`src/rtl/wb_port_arbiter.sv`:
```
// Register-file write-port arbiter: the WB pipeline has priority, and long-latency results queue in a FIFO.
// A starvation counter forces a FIFO drain by stalling the pipeline for one cycle.
module wb_port_arbiter #(
  parameter int unsigned FIFO_DEPTH = 2,
  parameter int unsigned STARVE_MAX = 4
) (
  input  logic        clk,
  input  logic        rst,
  input  logic [4:0]  pipe_waddr_i,
  input  logic [63:0] pipe_wdata_i,
  input  logic        pipe_wen_i,
  output logic        pipe_stall_o,
  input  logic        lu_valid_i,
  output logic        lu_ready_o,
  input  logic [4:0]  lu_waddr_i,
  input  logic [63:0] lu_wdata_i,
  output logic [4:0]  reg_waddr_o,
  output logic [63:0] reg_wdata_o,
  output logic        reg_wen_o
);

  localparam int unsigned AW    = 5;
  localparam int unsigned DW    = 64;
  localparam int unsigned PTR_W = $clog2(FIFO_DEPTH);
  localparam int unsigned CNT_W = PTR_W + 1;
  localparam int unsigned STV_W = $clog2(STARVE_MAX + 1);

  typedef struct packed {
    logic [AW-1:0] waddr;
    logic [DW-1:0] wdata;
  } wr_req_t;

  wr_req_t          mem_q [FIFO_DEPTH];
  logic [PTR_W-1:0] wr_ptr_q, wr_ptr_d;
  logic [PTR_W-1:0] rd_ptr_q, rd_ptr_d;
  logic [CNT_W-1:0] count_q, count_d;
  logic [STV_W-1:0] starve_q, starve_d;
  logic [AW-1:0]    reg_waddr_q, reg_waddr_d;
  logic [DW-1:0]    reg_wdata_q, reg_wdata_d;
  logic             reg_wen_q, reg_wen_d;

  logic    pipe_req, fifo_nonempty, force_fifo;
  logic    grant_pipe, grant_fifo, push;
  wr_req_t head;

  // Arbitration is evaluated on the registered FIFO state only.
  always_comb begin
    pipe_req      = pipe_wen_i && (pipe_waddr_i != '0);
    fifo_nonempty = (count_q != '0);
    force_fifo    = fifo_nonempty && (starve_q == STV_W'(STARVE_MAX));
    grant_pipe    = pipe_req && !force_fifo;
    grant_fifo    = !grant_pipe && fifo_nonempty;
    push          = lu_valid_i && lu_ready_o && (lu_waddr_i != '0);
    head          = mem_q[rd_ptr_q];
  end

  assign lu_ready_o   = (count_q < CNT_W'(FIFO_DEPTH));
  assign pipe_stall_o = pipe_req && force_fifo;

  // Next-state for FIFO bookkeeping, starvation counter and output register.
  always_comb begin
    wr_ptr_d    = wr_ptr_q;
    rd_ptr_d    = rd_ptr_q;
    count_d     = count_q;
    starve_d    = starve_q;
    reg_wen_d   = 1'b0;
    reg_waddr_d = reg_waddr_q;
    reg_wdata_d = reg_wdata_q;

    if (push) begin
      wr_ptr_d = wr_ptr_q + PTR_W'(1);
    end
    if (grant_fifo) begin
      rd_ptr_d = rd_ptr_q + PTR_W'(1);
    end
    case ({push, grant_fifo})
      2'b10:   count_d = count_q + CNT_W'(1);
      2'b01:   count_d = count_q - CNT_W'(1);
      default: count_d = count_q;
    endcase

    if (!fifo_nonempty || grant_fifo) begin
      starve_d = '0;
    end else if (starve_q != STV_W'(STARVE_MAX)) begin
      starve_d = starve_q + STV_W'(1);
    end

    if (grant_pipe) begin
      reg_wen_d   = 1'b1;
      reg_waddr_d = pipe_waddr_i;
      reg_wdata_d = pipe_wdata_i;
    end else if (grant_fifo) begin
      reg_wen_d   = 1'b1;
      reg_waddr_d = head.waddr;
      reg_wdata_d = head.wdata;
    end
  end

  always_ff @(posedge clk or negedge rst) begin
    if (!rst) begin
      wr_ptr_q    <= '0;
      rd_ptr_q    <= '0;
      count_q     <= '0;
      starve_q    <= '0;
      reg_wen_q   <= 1'b0;
      reg_waddr_q <= '0;
      reg_wdata_q <= '0;
    end else begin
      wr_ptr_q    <= wr_ptr_d;
      rd_ptr_q    <= rd_ptr_d;
      count_q     <= count_d;
      starve_q    <= starve_d;
      reg_wen_q   <= reg_wen_d;
      reg_waddr_q <= reg_waddr_d;
      reg_wdata_q <= reg_wdata_d;
    end
  end

  // Storage needs no reset; validity is tracked by the pointers and count.
  always_ff @(posedge clk) begin
    if (push) begin
      mem_q[wr_ptr_q] <= '{waddr: lu_waddr_i, wdata: lu_wdata_i};
    end
  end

  assign reg_wen_o   = reg_wen_q;
  assign reg_waddr_o = reg_waddr_q;
  assign reg_wdata_o = reg_wdata_q;

endmodule

```
`config.mk`:
```
export PLATFORM = asap7
export DESIGN_NAME = wb_port_arbiter
export DESIGN_NICKNAME = d
export VERILOG_FILES = /design/src/rtl/wb_port_arbiter.sv
export SDC_FILE = /design/constraint.sdc
export NUM_CORES = 1
export LEC_CHECK = 0
export BUFFER_PORTS_ARGS = -buffer_cell BUFx2_ASAP7_75t_R
export CORE_AREA = 1 1 15 25.6
export CORNER = BC
export CTS_BUF_LIST = BUFx16f_ASAP7_75t_R
export DETAILED_ROUTE_END_ITERATION = 12
export DIE_AREA = 0 0 16 26.6
export PLACE_DENSITY_LB_ADDON = 0.05
export SLEW_MARGIN = 20
export SYNTH_ARGS = -nofsm -noshare
export SYNTH_HDL_FRONTEND = slang
export SYNTH_SLANG_ARGS = --single-unit
```
`constraint.sdc`:
```
# times in ps, capacitances in fF
create_clock -name clk -period 219 [get_ports clk]
set_input_delay 10.95 -clock clk [delete_from_list [all_inputs] [get_ports clk]]
set_output_delay 10.95 -clock clk [all_outputs]
set_load 5 [all_outputs]
```
`asap7_excerpts/config.mk`:
```
# Excerpt of asap7/config.mk
# A value set with ?= is a default, which the design's own settings replace.
export DONT_USE_CELLS          = *x1p*_ASAP7* *xp*_ASAP7*
export DONT_USE_CELLS          += SDF* ICG*
export IO_PLACER_H             ?= M4
export IO_PLACER_V             ?= M5
export MIN_ROUTING_LAYER       ?= M2
export MIN_CLK_ROUTING_LAYER   ?= M4
export MAX_ROUTING_LAYER       ?= M7
```
`asap7_excerpts/tech.lef`:
```
# Excerpt of asap7/lef/asap7_tech_1x_201209.lef
LAYER M2
  TYPE ROUTING ;
  DIRECTION HORIZONTAL ;
  WIDTH 0.018 ;
  PITCH 0.045 0.036 ;
END M2
LAYER M3
  TYPE ROUTING ;
  DIRECTION VERTICAL ;
  PITCH 0.036 ;
  WIDTH 0.018 ;
END M3
LAYER M4
  TYPE ROUTING ;
  DIRECTION HORIZONTAL ;
  PITCH 0.048 ;
  WIDTH 0.024 ;
END M4
LAYER M5
  TYPE ROUTING ;
  DIRECTION VERTICAL ;
  PITCH 0.048 ;
  WIDTH 0.024 ;
END M5
LAYER M6
  TYPE ROUTING ;
  DIRECTION HORIZONTAL ;
  PITCH 0.064 ;
  WIDTH 0.032 ;
END M6
LAYER M7
  TYPE ROUTING ;
  DIRECTION VERTICAL ;
  PITCH 0.064 ;
  WIDTH 0.032 ;
  TYPE ROUTING ;
  DIRECTION VERTICAL ;
END M7
# Excerpt of asap7/lef/asap7sc7p5t_28_R_1x_220121a.lef
SITE asap7sc7p5t
  CLASS CORE ;
  SIZE 0.054 BY 0.270 ;
END asap7sc7p5t
```
`asap7_excerpts/setRC.tcl`:
```
# Excerpt of asap7/setRC.tcl
# Resistance in kohm and capacitance in fF, per um of wire. Final timing uses extracted values instead.
set_layer_rc -layer M2 -resistance 4.62311E-02 -capacitance 1.84542E-01
set_layer_rc -layer M3 -resistance 3.63251E-02 -capacitance 1.53955E-01
set_layer_rc -layer M4 -resistance 2.03083E-02 -capacitance 1.89434E-01
set_layer_rc -layer M5 -resistance 1.93005E-02 -capacitance 1.71593E-01
set_layer_rc -layer M6 -resistance 1.18619E-02 -capacitance 1.76146E-01
set_layer_rc -layer M7 -resistance 1.25311E-02 -capacitance 1.47030E-01
set_wire_rc -signal -resistance 3.23151E-02 -capacitance 1.73323E-01
set_wire_rc -clock -resistance 5.13971E-02 -capacitance 1.44549E-01
```
`asap7_excerpts/cells.lib`:
```
/* Parts of the Liberty data used for synthesis and timing (excerpt, values as in the source). It
   holds, for a selection of cell families, the type with the most instances after synthesis of the
   first run. It also covers part of the worst setup path after layout of the first run. Delay
   tables are given for some arcs of that path, cut to the rows and columns near its slews and
   loads. Of an arc's conditions, only those that set its delay on the path are kept. Units and
   nominal conditions, the same in each file, are given once. Other cells, attributes and tables are
   omitted. */
/* asap7/lib/NLDM/asap7sc7p5t_AO_RVT_FF_nldm_211120.lib.gz */
library (asap7sc7p5t_AO_RVT_FF_nldm_211120) {
  delay_model : table_lookup;
  capacitive_load_unit (1,ff);
  leakage_power_unit : "1pW";
  time_unit : "1ps";
  voltage_unit : "1V";
  nom_temperature : 0;
  nom_voltage : 0.77;
  operating_conditions (PVT_0P77V_0C) {
    process : 1;
    temperature : 0;
    voltage : 0.77;
  }
  lu_table_template (delay_template_7x7_x1) {
    variable_1 : input_net_transition;
    variable_2 : total_output_net_capacitance;
  }
  cell (AO221x1_ASAP7_75t_R) {
    area : 0.1458;
    pin (Y) {
      direction : output;
      function : "(A1 * A2) + (B1 * B2) + (C)";
      timing () {
        related_pin : "C";
        timing_sense : positive_unate;
        timing_type : combinational;
        when : "(A1 * !A2 * !B1 * !B2)";
        cell_rise (delay_template_7x7_x1) {
          index_1 ("10, 20, 40");
          index_2 ("0.72, 1.44");
          values ( \
            "15.1117, 17.3482", \
            "17.8943, 20.1265", \
            "21.8654, 24.1632" \
          );
        }
      }
    }
    pin (A1) {
      direction : input;
      capacitance : 0.524398;
    }
    pin (A2) {
      direction : input;
      capacitance : 0.490212;
    }
    pin (B1) {
      direction : input;
      capacitance : 0.570435;
    }
    pin (B2) {
      direction : input;
      capacitance : 0.537586;
    }
    pin (C) {
      direction : input;
      capacitance : 0.534412;
    }
  }
}
/* asap7/lib/NLDM/asap7sc7p5t_INVBUF_RVT_FF_nldm_220122.lib.gz */
library (asap7sc7p5t_INVBUF_RVT_FF_nldm_211120) {
  lu_table_template (delay_template_7x7_x1) {
    variable_1 : input_net_transition;
    variable_2 : total_output_net_capacitance;
  }
  cell (BUFx24_ASAP7_75t_R) {
    area : 0.4374;
    pin (Y) {
      direction : output;
      function : "A";
      timing () {
        related_pin : "A";
        timing_sense : positive_unate;
        timing_type : combinational;
        cell_fall (delay_template_7x7_x1) {
          index_1 ("20, 40");
          index_2 ("46.08, 92.16");
          values ( \
            "29.6399, 36.8843", \
            "35.6936, 42.9291" \
          );
        }
      }
    }
    pin (A) {
      direction : input;
      capacitance : 2.60735;
    }
  }
  cell (INVx1_ASAP7_75t_R) {
    area : 0.04374;
    leakage_power () {
      value : 32.6162;
    }
    pin (Y) {
      direction : output;
      function : "!A";
    }
    pin (A) {
      direction : input;
      capacitance : 0.683716;
    }
  }
}
/* asap7/lib/NLDM/asap7sc7p5t_OA_RVT_FF_nldm_211120.lib.gz */
library (asap7sc7p5t_OA_RVT_FF_nldm_211120) {
  lu_table_template (delay_template_7x7_x1) {
    variable_1 : input_net_transition;
    variable_2 : total_output_net_capacitance;
  }
  cell (OA211x2_ASAP7_75t_R) {
    area : 0.11664;
    leakage_power () {
      value : 109.87;
    }
    pin (Y) {
      direction : output;
      function : "(A1 * B * C) + (A2 * B * C)";
    }
    pin (A1) {
      direction : input;
      capacitance : 0.541166;
    }
    pin (A2) {
      direction : input;
      capacitance : 0.570419;
    }
    pin (B) {
      direction : input;
      capacitance : 0.437017;
    }
    pin (C) {
      direction : input;
      capacitance : 0.447261;
    }
  }
  cell (OA31x2_ASAP7_75t_R) {
    area : 0.2187;
    pin (Y) {
      direction : output;
      function : "(A1 * B1) + (A2 * B1) + (A3 * B1)";
      timing () {
        related_pin : "B1";
        timing_sense : positive_unate;
        timing_type : combinational;
        when : "(A1 * !A2 * !A3)";
        cell_rise (delay_template_7x7_x1) {
          index_1 ("10, 20");
          index_2 ("1.44, 2.88, 5.76");
          values ( \
            "22.1889, 24.9724, 29.6398", \
            "24.14, 26.9231, 31.5697" \
          );
        }
      }
    }
    pin (A1) {
      direction : input;
      capacitance : 0.976859;
    }
    pin (A2) {
      direction : input;
      capacitance : 0.981166;
    }
    pin (A3) {
      direction : input;
      capacitance : 1.15869;
    }
    pin (B1) {
      direction : input;
      capacitance : 0.556164;
    }
  }
}
/* asap7/lib/NLDM/asap7sc7p5t_SIMPLE_RVT_FF_nldm_211120.lib.gz */
library (asap7sc7p5t_SIMPLE_RVT_FF_nldm_250407) {
  lu_table_template (delay_template_7x7) {
    variable_1 : input_net_transition;
    variable_2 : total_output_net_capacitance;
  }
  cell (NAND2x1_ASAP7_75t_R) {
    area : 0.08748;
    pin (Y) {
      direction : output;
      function : "(!A) + (!B)";
      timing () {
        related_pin : "A";
        timing_sense : negative_unate;
        timing_type : combinational;
        cell_rise (delay_template_7x7) {
          index_1 ("80, 160");
          index_2 ("0.72, 1.44");
          values ( \
            "22.6271, 26.6672", \
            "31.9254, 37.2873" \
          );
        }
      }
    }
    pin (A) {
      direction : input;
      capacitance : 1.07898;
    }
    pin (B) {
      direction : input;
      capacitance : 1.08055;
    }
  }
}
/* asap7/lib/NLDM/asap7sc7p5t_SEQ_RVT_FF_nldm_220123.lib */
library (asap7sc7p5t_SEQ_RVT_FF_nldm_220123) {
  lu_table_template (delay_template_7x7) {
    variable_1 : input_net_transition;
    variable_2 : total_output_net_capacitance;
  }
  cell (DFFASRHQNx1_ASAP7_75t_R) {
    area : 0.37908;
    pin (QN) {
      direction : output;
      function : "IQN";
      timing () {
        related_pin : "CLK";
        timing_sense : non_unate;
        timing_type : rising_edge;
        cell_fall (delay_template_7x7) {
          index_1 ("5, 10, 20, 40");
          index_2 ("2.88, 5.76, 11.52");
          values ( \
            "46.7566, 56.3899, 71.9257", \
            "48.2945, 57.9249, 73.4601", \
            "51.0991, 60.73, 76.2625", \
            "55.2367, 64.8754, 80.4174" \
          );
        }
      }
    }
    pin (CLK) {
      direction : input;
      capacitance : 0.503152;
    }
    pin (D) {
      direction : input;
      capacitance : 0.623429;
    }
    pin (RESETN) {
      direction : input;
      capacitance : 0.802909;
    }
    pin (SETN) {
      direction : input;
      capacitance : 1.16446;
    }
    ff (IQN,IQNN) {
      clear : "!SETN";
      clocked_on : "CLK";
      next_state : "!D";
      preset : "!RESETN";
    }
  }
  cell (DFFHQNx1_ASAP7_75t_R) {
    area : 0.2916;
    leakage_power () {
      value : 150.698;
    }
    pin (QN) {
      direction : output;
      function : "IQN";
    }
    pin (CLK) {
      direction : input;
      capacitance : 0.52201;
    }
    pin (D) {
      direction : input;
      capacitance : 0.62135;
    }
    ff (IQN,IQNN) {
      clocked_on : "CLK";
      next_state : "!D";
    }
  }
}
```
**Word level (Yosys, flattened, before mapping)**

Memories as Yosys holds them, arrays and structs flattened.
Index checks and enable logic that the tools add are counted.

- Register bits after elaboration: 77
- Memory bits (writable): 138
- Logic and storage cells: 46
- Memories kept: 1

Memory list:

| memory | depth | bits a word | rd ports | clocked after memory_dff | write ports | RTL line | source |
|---|---|---|---|---|---|---|---|
| mem_q | 2 | 69 | 1 | 0 | 1 | 33 | `wr_req_t mem_q [FIFO_DEPTH];` |

- Add/subtract/negate cells: 5
- Order comparisons: 1
- Equal/unequal tests: 4
- Multiplexer cells: 11
- Reductions and logical operators: 17

Operator list:

| kind | count |
|---|---|
| 64-bit 2-to-1 mux | 2 |
| 5-bit 2-to-1 mux | 2 |
| 5-bit nonzero test | 2 |
| 2-bit nonzero test | 4 |
| 1-bit logical AND | 7 |
| 3-bit 2-to-1 mux | 2 |
| 1-bit 2-to-1 mux | 4 |
| 2-bit case mux with 2 select lines | 1 |
| 3-bit by 1-bit adder with 3-bit output, second input constant | 1 |
| 3-bit == test, second input constant | 1 |
| 1-bit logical NOT | 3 |
| 3-bit inequality test, second input constant | 1 |
| 1-bit adder, second input constant | 2 |
| 2-bit by 1-bit adder with 2-bit output, second input constant | 1 |
| 2-bit by 1-bit == test with 1-bit output, second input constant | 1 |
| 2-bit == test, second input constant | 1 |
| 2-bit < comparator, second input constant | 1 |
| 2-bit by 1-bit subtractor with 2-bit output, second input constant | 1 |
| 1-bit logical OR | 1 |

**Depth between registers and ports, before layout**

Gate-level depths: netlist of the first run.

- Word-level depth: 8
- Mapped depth: 7

**Worst setup path after synthesis of the first run**

No wires, ideal clock.

- Path kind: register to register
- Start: reg count_q[1]
- End: reg reg_waddr_q[1] (netlist: reg_waddr_o[1])
- Setup time: 14.8 ps
- Data arrival time: 190.2 ps
- Data required time: 204.2 ps
- Slack: 14.1 ps
- Cell stages (with the launch flop): 7
- Path buffers: 2
- Path through: DFFASRHQNx1 -> BUFx6f -> NAND2x2 -> AND4x2 -> BUFx2 -> OA211x2 -> OA31x2

- Word-level cells in the longest chain between the ends: 7

RTL lines:

| element | RTL line | source |
|---|---|---|
| from (decl) | 36 | `logic [CNT_W-1:0] count_q, count_d;` |
| from (signal assigned) | 111 | `count_q <= count_d;` |
| 2-bit nonzero test * | 49 | `fifo_nonempty = (count_q != '0);` |
| 1-bit logical AND | 50 | `force_fifo = fifo_nonempty && (starve_q == STV_W'(STARVE_MAX));` |
| 1-bit logical NOT | 51 | `grant_pipe = pipe_req && !force_fifo;` |
| 1-bit logical AND | 51 |  |
| 1-bit logical NOT | 52 | `grant_fifo = !grant_pipe && fifo_nonempty;` |
| 1-bit logical AND | 52 |  |
| 2-bit nonzero test (no line) | n/a |  |
| to (signal assigned) | 114 | `reg_waddr_q <= reg_waddr_d;` |
| to (decl) | 38 | `logic [AW-1:0] reg_waddr_q, reg_waddr_d;` |

Every way passes the cells marked *; elsewhere a longest branch is shown, timed or not.
A chain may end at the register's enable or synchronous reset.

**Worst setup path in the final report of the first run**

- Start: reg rd_ptr_q
- End: reg reg_wdata_q[26] (netlist: reg_wdata_o[26])

- Word-level cells in the longest chain between the ends: 3

RTL lines:

| element | RTL line | source |
|---|---|---|
| from (decl) | 35 | `logic [PTR_W-1:0] rd_ptr_q, rd_ptr_d;` |
| from (signal assigned) | 110 | `rd_ptr_q <= rd_ptr_d;` |
| memory 2 x 69 bit | n/a |  |
| 64-bit 2-to-1 mux | 92 | `end else if (grant_fifo) begin` |
| 64-bit 2-to-1 mux | 88 | `if (grant_pipe) begin` |
| to (signal assigned) | 115 | `reg_wdata_q <= reg_wdata_d;` |
| to (decl) | 39 | `logic [DW-1:0] reg_wdata_q, reg_wdata_d;` |

No other way between the ends. The select of a mux whose other input is x is not followed.

**Cells and area after synthesis of the first run, for the excerpt's cell types**

Cells by type:

| cell type | count | total area (um^2) |
|---|---|---|
| INVx1 | 143 | 6.255 |
| OA211x2 | 139 | 16.213 |
| DFFHQNx1 | 138 | 40.241 |
| DFFASRHQNx1 | 77 | 29.189 |
| NAND2x1 | 71 | 6.211 |
| AO221x1 | 70 | 10.206 |
| OA31x2 | 69 | 15.090 |
| other types (22) | 480 | 45.067 |
| all cells | 1187 | 168.472 |

**Slew, load and delay along the final worst setup path of the first run**

Extracted parasitics: loads include the wires, and delays are computed at the effective capacitance, not at the whole load.

- Path kind: register to register
- Launch clock arrival: 52.3 ps

Arc by arc:

| cell type | arc | edge in and out | wire delay to the input (ps) | input transition (ps) | fanout | load capacitance (fF) | arc delay (ps) |
|---|---|---|---|---|---|---|---|
| DFFASRHQNx1 | CLK to QN | rise to fall | 0.0 | 14.6 | 2 | 4.29 | 54.1 |
| BUFx24 | A to Y | fall to fall | 0.5 | 35.4 | 73 | 60.83 | 28.9 |
| NAND2x1 | A to Y | fall to rise | 31.5 | 100.5 | 2 | 1.02 | 26.8 |
| OA211x2 | C to Y | rise to rise | 0.0 | 27.5 | 1 | 0.91 | 22.0 |
| AO221x1 | C to Y | rise to rise | 0.1 | 10.7 | 1 | 0.85 | 15.7 |
| OA31x2 | B1 to Y | rise to rise | 0.1 | 12.3 | 1 | 0.70 | 21.2 |

- Data arrival time: 253.4 ps
- Data required time: 257.2 ps
- Slack: 3.9 ps

==> metrics.cfg, run 1 <==
[detailed_routing]
post-route-drc-count=0
finalWirelength_mm=4.01
drt_pre_antenna_iters=6
ant_nets=0
drtIter0Drc=343
wl_per_cell_um=1.97
vias=13600
vias_per_cell=6.70

[logic_synthesis]
ys_top_cells_by_area=DFFHQNx1 (24%), DFFASRHQNx1 (17%), OA211x2 (9.6%)
synth_top_area_share_pct=23.9
yosysMostFrequentCell=INVx1
async_flop_share_pct=35.8
yosysTopAreaCell=DFFHQNx1
synthTopCellsByCount=INVx1 (143), OA211x2 (139), DFFHQNx1 (138), NOR2x1 (138), AO21x1 (99)
synth_ff_type=DFFHQNx1
yosysWarnings=1
synth-seq-area-share_pct=41.2
syn_avg_cell_area_um2=0.142
netlist-cell-type-count=29
syn_inst=1187
ys_ff_latch=215
netlist_area_um2=168

[timing]
fmax_mhz=4650
post-route-period-util_pct=98.2
max_slew_margin_pct=63.4
rsz0062_at_grt=no
post-route-min-period_ps=215
tightest_slew_ps=117
holdWs_ps=-1.99
hold_viol_final=1
skew_ps=5.98
fin_tns_setup_ps=0
finalSetupViolCount=0
finalMaxSlewViolations=0

[clocking]
cts_buffers=12
cts_buffer_depth=3
cts_tree=done
cts.sinks=215
clk_pin_slew_ps=23
cts_root_buf=BUFx16f
clock_latency_ps=56
htree_levels=1

[final_layout]
final_nets=1991
fillers=1810
final_area_um2=223
layout-drive-gt1-share_pct=55.5
instances_no_fill=2035
syn2layout_area_growth_pct=32.2
diodes=0

[power]
switching_share_pct=35.7
p_seq_share_pct=35.6
combPwrFrac_pct=52.5
ir_drop_uv=10800
clockPowerShare_pct=11.9
power.internal_mw=5.81
finalPower_mw=9.04
p_sw_mw=3.23
power_density_nw_per_um2=40600
p_leak_nw=122

[critical_path]
path_buf_inv=1
critPathMaxFanout=73
crit_required_ps=257
critPathArrivalTime_ps=253
r2r_cells=5
path_class=reg -> reg
endpoint_kind=flip-flop
startpoint_type=flip-flop
timing.rr.start=rd_ptr_q
path_cells=BUFx24 -> NAND2x1 -> OA211x2 -> AO221x1 -> OA31x2
r2r_end=reg_wdata_o[26]
crit_family=compound AO/OA/AOI/OAI gates
reg2reg_slack_ps=4
max_stage_delay_ps=54
crit_slowest_cell=DFFASRHQNx1

[flow_run]
drv_cap=0

[global_routing]
grt_pass1_wl_mm=6.21
grt_pass1_vias=12600
overflow=0
grt_use_total_pct=11.0
grt_max_degree=74

[die]
rows=90
die_w_um=16
start_util_pct=49.8
core-area_um2=339
io_pins=214
die_h_um=26.6
die_area_um2=426

[placed_design]
io_buffers=213
dpl.cell_count=1592
dpl_cell_area_um2=187
dpl.hpwl_mm=2.50
routabilityCongestion=0.554

[min_path]
min_to=reg_waddr_o[4]
hold_depth=4
min_path_type=in -> reg
hp-start=pipe_waddr_i[4]

[outcome]
status=complete, but fails checks
violations=negative hold slack

-- what timing repair did --
action                                  CTS  global route
hold endpoints to repair                233            49
setup buffers                             4             2
pin swaps                                 0             1
endpoints found under the setup margin    1            17
hold buffers                            325            92
resized for setup                         2             0
gates cloned                              0             0
-- sequential cells by signal, indices dropped and copies added, names as in the netlist --
signal,flops
reg_wdata_o,64
reg_waddr_o,5
wr_ptr_q,1
mem_q,138
count_q,2
starve_q,3
rd_ptr_q,1
reg_wen_o,1
-- worst max path at each step --
stage                           from              end  slack (ps)  cells past startpoint
after floorplan           count_q[1]   reg_waddr_o[1]          14                      6
after global placement    count_q[1]  reg_wdata_o[59]          16                      5
after detailed placement  count_q[1]   reg_wdata_o[0]          13                      5
after CTS                 count_q[0]     pipe_stall_o           6                      5
after global routing        rd_ptr_q  reg_wdata_o[26]           2                      5
final                       rd_ptr_q  reg_wdata_o[26]           4                      5
-- per-stage QoR --
step / setup slack (ps) / utilization, %
floorplan: 14.1 / -
detailed placement: 13.2 / 55.3
global route: 2.42 / 65.8
CTS: 6.25 / 63.8
global placement: 15.6 / 55.3
finish: 3.87 / 65.8
-- cells by family after synthesis --
kind of cell,count (synthesis),share of synthesized area [%]
simple gates,295,15.6
buf+inv,249,10.3
other cells,1,0.0260
xor+xnor,3,0.286
flops,215,41.2
compound gates,424,32.6
-- area by class of cell --
class                      count  area, µm²  share of cell area (%)
tie                           77       3.37                    1.51
sequential                   215       69.4                    31.2
inverter                     143       6.25                    2.81
clock inverter                 7      0.394                   0.177
multi-input combinational    722       81.7                    36.7
tap                          180       5.25                    2.36
clock buffer                  13       4.17                    1.87
timing repair buffer         678       52.2                    23.4
-- power by group through the flow --
stage,sequential [mW],clock (mW),combinational [mW]
CTS,3.23,1.09,4.69
floorplan,3.24,0,3.79
global placement,3.27,0,4.24
detailed placement,3.28,0,4.27
finish,3.22,1.08,4.74
global route,3.26,1.13,4.96
-- routing by layer --
layer	vias to the layer above	routed length (µm)	GRT usage, %	part of all wire [%]
M6	0	0	0	0
M4	105	359	2.58	9.0
M7	-	0	0	0
M5	0	102	2.20	2.5
M1	5357	-	-	-
M3	746	2100	24.9	52
M2	7422	1450	23.5	36
-- layout by cell type (no fill, tap or decap), drive strengths merged, types with 3 or more instances in the layout --
| master | Yosys | final |
|---|---|---|
| OR5 | 3 | 3 |
| AND3 | 3 | 3 |
| INV | 143 | 150 |
| DFFASRHQN | 77 | 77 |
| OA21 | 3 | 3 |
| BUF | 106 | 691 |
| AO221 | 70 | 70 |
| TIEHI | 1 | 77 |
| OA31 | 69 | 69 |
| AND2 | 72 | 72 |
| AND4 | 4 | 4 |
| NOR2 | 138 | 138 |
| OA211 | 139 | 139 |
| NAND2 | 73 | 73 |
| AO21 | 141 | 141 |
| DFFHQN | 138 | 138 |
-- tightest hold or removal path: cells and delay by family --
kind,cells,cell delay (ps)
compound gates,1,16
buf+inv,2,26
simple gates,1,15
Note: power is estimated with default switching activity, not from simulation.
==> inputs of run 2 (changes only) <==
Settings changed: CORE_AREA 1 1 15 25.6 to 1 1 19.1 32.7, DIE_AREA 0 0 16 26.6 to 0 0 20.1 33.7.
==> run 2 against run 1 <==
Net effect:
- the run now ends clean
- sequential share of layout area down 0.37 points
- global-route usage fell by 3.1 points
- fmax down 0.14%
- count of clock-buffer cells in the layout stayed put
- non-clock buffer count rose by 5
- largest cell class unchanged
- largest power group unchanged
==> metrics.cfg, run 2 (synthesized netlist as in run 1, its figures left out) <==
[outcome]
status=finished clean

[timing]
setup_ws_ps=3.56  ; -0.306 ps
post-route-period-util_pct=98.4  ; +0.14 points
hold_viol_final=0  ; -1
holdWs_ps=2.20  ; +4.18 ps
tightest_slew_ps=88.6  ; -28.6 ps
max_slew_margin_pct=72.3  ; +8.9 points
fmax_mhz=4640  ; -0.14%
finalMaxSlewViolations=0  ; unchanged
post-route-min-period_ps=215  ; +0.306 ps
rsz0062_at_grt=yes
fin_tns_setup_ps=0  ; unchanged
skew_ps=4.62  ; -1.36 ps
finalSetupViolCount=0  ; unchanged

[placed_design]
routabilityCongestion=0.530  ; -4.3%
dpl.hpwl_mm=2.85  ; +14%
pre_cts_ws_ps=18.6  ; +5.42 ps
io_buffers=213  ; unchanged

[die]
die_w_um=20.1  ; +26%
die_area_um2=677  ; +59%
rows=117  ; +30%
start_util_pct=29.6  ; -20 points
io_pins=214  ; unchanged
core-area_um2=570  ; +68%
die_h_um=33.7  ; +27%

[flow_run]
drv_cap=0  ; unchanged

[clocking]
clock_latency_ps=54  ; about the same
htree_levels=1  ; unchanged
cts_root_buf=BUFx16f
cts_buffers=13  ; +1
cts.sinks=215  ; unchanged
cts_buffer_depth=3  ; unchanged
cts_tree=done
clk_pin_slew_ps=14  ; -9 ps

[critical_path]
startpoint_type=flip-flop
critPathArrivalTime_ps=265  ; +12 ps
crit_family=buffers and inverters
path_buf_inv=4  ; +3
critPathMaxFanout=60  ; -18%
crit_slowest_cell=DFFASRHQNx1
path_cells=BUFx3 -> BUFx3 -> AND4x2 -> BUFx24 -> NOR2x1 -> AO21x1 -> BUFx2
crit_required_ps=269  ; +12 ps
cpMostUsedCell=BUFx3
endpoint_kind=flip-flop
max_stage_delay_ps=43  ; -11 ps
path_class=reg -> reg

[final_layout]
diodes=0  ; unchanged
layout-drive-gt1-share_pct=55.7  ; +0.20 points
multi_input_area_um2=81.8  ; +0.14%
fillers=2935  ; +62%
final_nets=1997  ; +0.30%
syn2layout_area_growth_pct=33.8
regMostFlops=mem_q
layout_commonest_cell=BUFx2
register_area_um2=69.4  ; unchanged
most-common-layout-cells=BUFx2 (630), INVx1 (146), OA211x2 (139)
largest_register_ffs=138  ; unchanged

[global_routing]
grt_use_total_pct=7.95  ; -3.1 points
overflow=0  ; unchanged
grt_max_degree=74  ; unchanged
grt_pass1_vias=12600  ; +0.064%
grt_pass1_wl_mm=6.83  ; +10%

[detailed_routing]
wl_per_cell_um=2.19  ; +11%
post-route-drc-count=0  ; unchanged
drtIter0Drc=328  ; -4.4%
vias=13300  ; -2.5%
drt_pre_antenna_iters=4  ; -2
ant_nets=0  ; unchanged
finalWirelength_mm=4.59  ; +14%
vias_per_cell=6.34  ; -5.3%

[min_path]
min_path_type=in -> reg

[power]
ir_drop_uv=8330  ; -23%
power_density_nw_per_um2=40300  ; -0.69%
p_leak_nw=123  ; +1.0%

## run 2: per-layer routing
| layer | up-vias | track usage, % | wire length, µm |
|---|---|---|---|
| M1 | 5369 | - | - |
| M2 | 7321 | 17.3 | 1810 |
| M3 | 502 | 17.5 | 2360 |
| M4 | 91 | 1.92 | 310 |
| M5 | 0 | 1.62 | 112 |
| M6 | 0 | 0 | 0 |
| M7 | - | 0 | 0 |
## run 2: area by class of cell
cell class,instances,share of cell area [%]
flip-flops and latches,215,30.8
clock inverters,8,0.194
clock buffers,13,1.85
tie cells,77,1.49
inverters,143,2.77
well taps,234,3.03
repair buffers,683,23.6
multi-input cells,722,36.3
## run 2: worst min-delay path: stages
cell	delay (ps)
BUFx2	11
BUFx2	13
AND2x2	15
OA31x2	16
## run 2: through the flow
step / instances / cell area [µm²] / utilization (%) / power (mW)
floorplan: 1263 / 172 / - / 7.02
global placement: 1644 / 189 / 33.2 / 7.57
detailed placement: 1644 / 189 / 33.2 / 7.58
CTS: 2008 / 219 / 38.4 / 9.11
global route: 2095 / 225 / 39.6 / 9.44
finish: 2095 / 225 / 39.6 / 9.09
## run 2: report_power, final
part           internal (mW)  total, mW  leakage (nW)  switching, mW
clock                  0.555       1.11          4.47          0.551
combinational           2.51       4.77          87.7           2.26
sequential              2.75       3.21          30.7          0.459
## run 2: what timing repair did
action                                  in CTS  in global routing
endpoints found under the setup margin       1                 29
resized for setup                            3                  3
setup buffers                                6                  4
pin swaps                                    2                  0
hold buffers                               336                 82
cloned                                       1                  1
endpoints found under the hold margin      231                 44
## run 2: path summary, 6_finish.rpt
kind                                  from  cells after the start  slack, ps               to
hold reg to reg                mem_q[1][4]                      2         50      mem_q[1][4]
min in group asynchronous              rst                      5         12  reg_wdata_o[60]
hold / removal             pipe_waddr_i[4]                      4          2   reg_waddr_o[4]
setup reg to reg                count_q[1]                      7          4     mem_q[1][55]
max in group asynchronous              rst                      5        161  reg_wdata_o[53]
setup / recovery                count_q[1]                      7          4     mem_q[1][55]
==> inputs of run 3 (changes only) <==
Settings changed: CTS_BUF_LIST BUFx16f_ASAP7_75t_R to not set.
==> run 3 against run 2 <==
Net effect:
- clock skew is 1.1 ps higher
- non-clock buffer count is 132 higher
- first-iteration DRC count is 13% lower
- global-route usage hardly changed
- sequential share of layout area is 1.4 points lower
- count of clock-buffer cells in the layout is 7 higher
- flip-flop and latch count stayed put
- sequential power hardly changed
- critical path depth stayed put
- core utilization is 1.9 points higher
- critical endpoint is now mem_q[1][58]
==> metrics.cfg, run 3 (synthesized netlist as in run 1, its figures left out) <==
[outcome]
status=finished clean

[detailed_routing]
vias=14000  ; +5.5%
drt_pre_antenna_iters=4  ; unchanged
post-route-drc-count=0  ; unchanged
finalWirelength_mm=4.70  ; +2.4%
m3_length_mm=2.44  ; +3.4%
dr.max_layer_used=M5
ant_nets=0  ; unchanged
wirelength_m2_mm=1.85  ; +2.5%
wl_per_cell_um=2.11  ; -3.7%
vias_per_cell=6.29  ; -0.75%
drtIter0Drc=285  ; -13%
wl_m4_um=301  ; -2.9%

[critical_path]
reg2reg_slack_ps=1  ; -2 ps
crit_required_ps=276  ; +7 ps
endpoint_kind=flip-flop
startpoint_type=flip-flop
critPathArrivalTime_ps=275  ; +10 ps
path_class=reg -> reg
crit_slowest_cell=DFFASRHQNx1
max_stage_delay_ps=50  ; +7 ps
path_cells=BUFx3 -> BUFx4f -> AND4x2 -> BUFx24 -> NOR2x1 -> AO21x1 -> BUFx2
critPathMaxFanout=52  ; -13%

[die]
start_util_pct=29.6  ; unchanged
die_h_um=33.7  ; unchanged
core-area_um2=570  ; unchanged
io_pins=214  ; unchanged
rows=117  ; unchanged
die_area_um2=677  ; unchanged
die_w_um=20.1  ; unchanged

[placed_design]
dpl.hpwl_mm=2.85  ; unchanged
routabilityCongestion=0.530  ; unchanged
io_buffers=213  ; unchanged

[timing]
fmax_mhz=4590  ; -1.1%
post-route-period-util_pct=99.5  ; +1.1 points
rsz0062_at_grt=no
post-route-min-period_ps=218  ; +2.36 ps
hold_viol_final=0  ; unchanged
skew_ps=5.73  ; +1.11 ps
tightest_slew_ps=90.7  ; +2.12 ps
fin_tns_setup_ps=0  ; unchanged
max_slew_margin_pct=71.6  ; -0.66 points
finalSetupViolCount=0  ; unchanged
finalMaxSlewViolations=0  ; unchanged

[final_layout]
syn2layout_area_growth_pct=40.1
regMostFlops=mem_q
fillers=2990  ; +1.9%
layout-drive-gt1-share_pct=58.9  ; +3.2 points
largest_register_ffs=138  ; unchanged
diodes=0  ; unchanged
final_nets=2129  ; +6.6%
most-common-layout-cells=BUFx2 (761), INVx1 (143), OA211x2 (139)
layout_commonest_cell=BUFx2

[clocking]
clock_latency_ps=62  ; +8 ps
clk_pin_slew_ps=15  ; about the same
cts.sinks=215  ; unchanged
cts_buffer_depth=3  ; unchanged
htree_levels=1  ; unchanged
cts_buffers=13  ; unchanged
cts_tree=done
cts_root_buf=BUFx8

[power]
power.internal_mw=5.97  ; +2.5%
clockPowerShare_pct=12.7  ; +0.5 points
switching_share_pct=35.5  ; -0.45 points
ir_drop_uv=8720  ; +4.7%
power_density_nw_per_um2=39200  ; -2.7%
combPwrFrac_pct=52.5  ; about the same
p_leak_nw=130  ; +5.5%
finalPower_mw=9.25  ; +1.8%
p_sw_mw=3.29  ; +0.52%
p_seq_share_pct=34.8  ; -0.6 points

[global_routing]
grt_max_degree=74  ; unchanged
overflow=0  ; unchanged
grt_pass1_wl_mm=6.84  ; +0.13%
grt_use_total_pct=7.96  ; +0.018 points
grt_pass1_vias=12500  ; -0.31%

[flow_run]
drv_cap=0  ; unchanged

[min_path]
min_path_type=in -> reg

run 3: cell types whose count changed in the layout (fill, tap and decap cells not counted), moves of 3 or more:
cell    before  now
INVx1      146  143
BUFx12       0    4
BUFx8        0    4
INVx2        4    0
BUFx2      630  761
BUFx6f      23   26
run 3: worst paths after layout:
path / start / to / cells after the start
worst max-delay path: count_q[1] / mem_q[1][58] / 7
worst min-delay path: pipe_waddr_i[2] / reg_waddr_o[2] / 5
worst max register to register: count_q[1] / mem_q[1][58] / 7
worst min register to register: mem_q[1][49] / mem_q[1][49] / 2
max in group asynchronous: rst / reg_wdata_o[53] / 5
min in group asynchronous: rst / reg_wdata_o[60] / 5
run 3: area by class of cell:
class	instances	area [µm²]	area share, %
flip-flops and latches	215	69.4	29.4
clock buffers	20	4.99	2.11
repair buffers	815	63.2	26.8
well taps	234	6.82	2.89
inverters	143	6.25	2.65
clock inverters	1	0.0729	0.0309
tie cells	77	3.37	1.43
multi-input cells	722	81.9	34.7
run 3: through the flow:
| stage | setup slack, ps | utilization [%] | std cells | instance area (µm²) | hold WS, ps |
|---|---|---|---|---|---|
| after floorplan | 14.1 | - | 1263 | 172 | -5.95 |
| after global placement | 21.1 | 33.2 | 1644 | 189 | 27.8 |
| after detailed placement | 18.6 | 33.2 | 1644 | 189 | 28.0 |
| after CTS | 1.65 | 38.6 | 2012 | 220 | -35.0 |
| after global routing | 0.159 | 41.4 | 2227 | 236 | 0.314 |
| final | 1.20 | 41.4 | 2227 | 236 | 2.32 |
run 3: routing by layer:
metal / vias to the layer above / track usage, %
M3: 494 / 17.7
M1: 5633 / -
M5: 0 / 1.56
M6: 0 / 0
M7: - / 0
M2: 7797 / 17.2
M4: 90 / 1.89
run 3: critical path: cells and delay by family, from the launching register on:
kind | cells | cell delay [ps]
buffers and inverters | 4 | 72
flip-flops | 1 | 50
AND/OR/NAND/NOR | 2 | 47
AO/OA/AOI/OAI | 1 | 18
run 3: what timing repair did:
action	in CTS	in global routing
hold endpoints to repair	231	76
hold buffers	337	210
endpoints found under the setup margin	1	66
pin swaps	2	8
gates cloned	2	1
gates resized for setup	4	8
setup buffers	8	5
run 3: power groups by stage:
stage          sequential, mW  clock (mW)  combinational (mW)
2_1_floorplan            3.24           0                3.79
3_3_place_gp             3.28           0                4.29
3_5_place_dp             3.27           0                4.31
4_1_cts                  3.22        1.21                4.75
5_1_grt                  3.26        1.25                5.10
6_report                 3.22        1.18                4.86
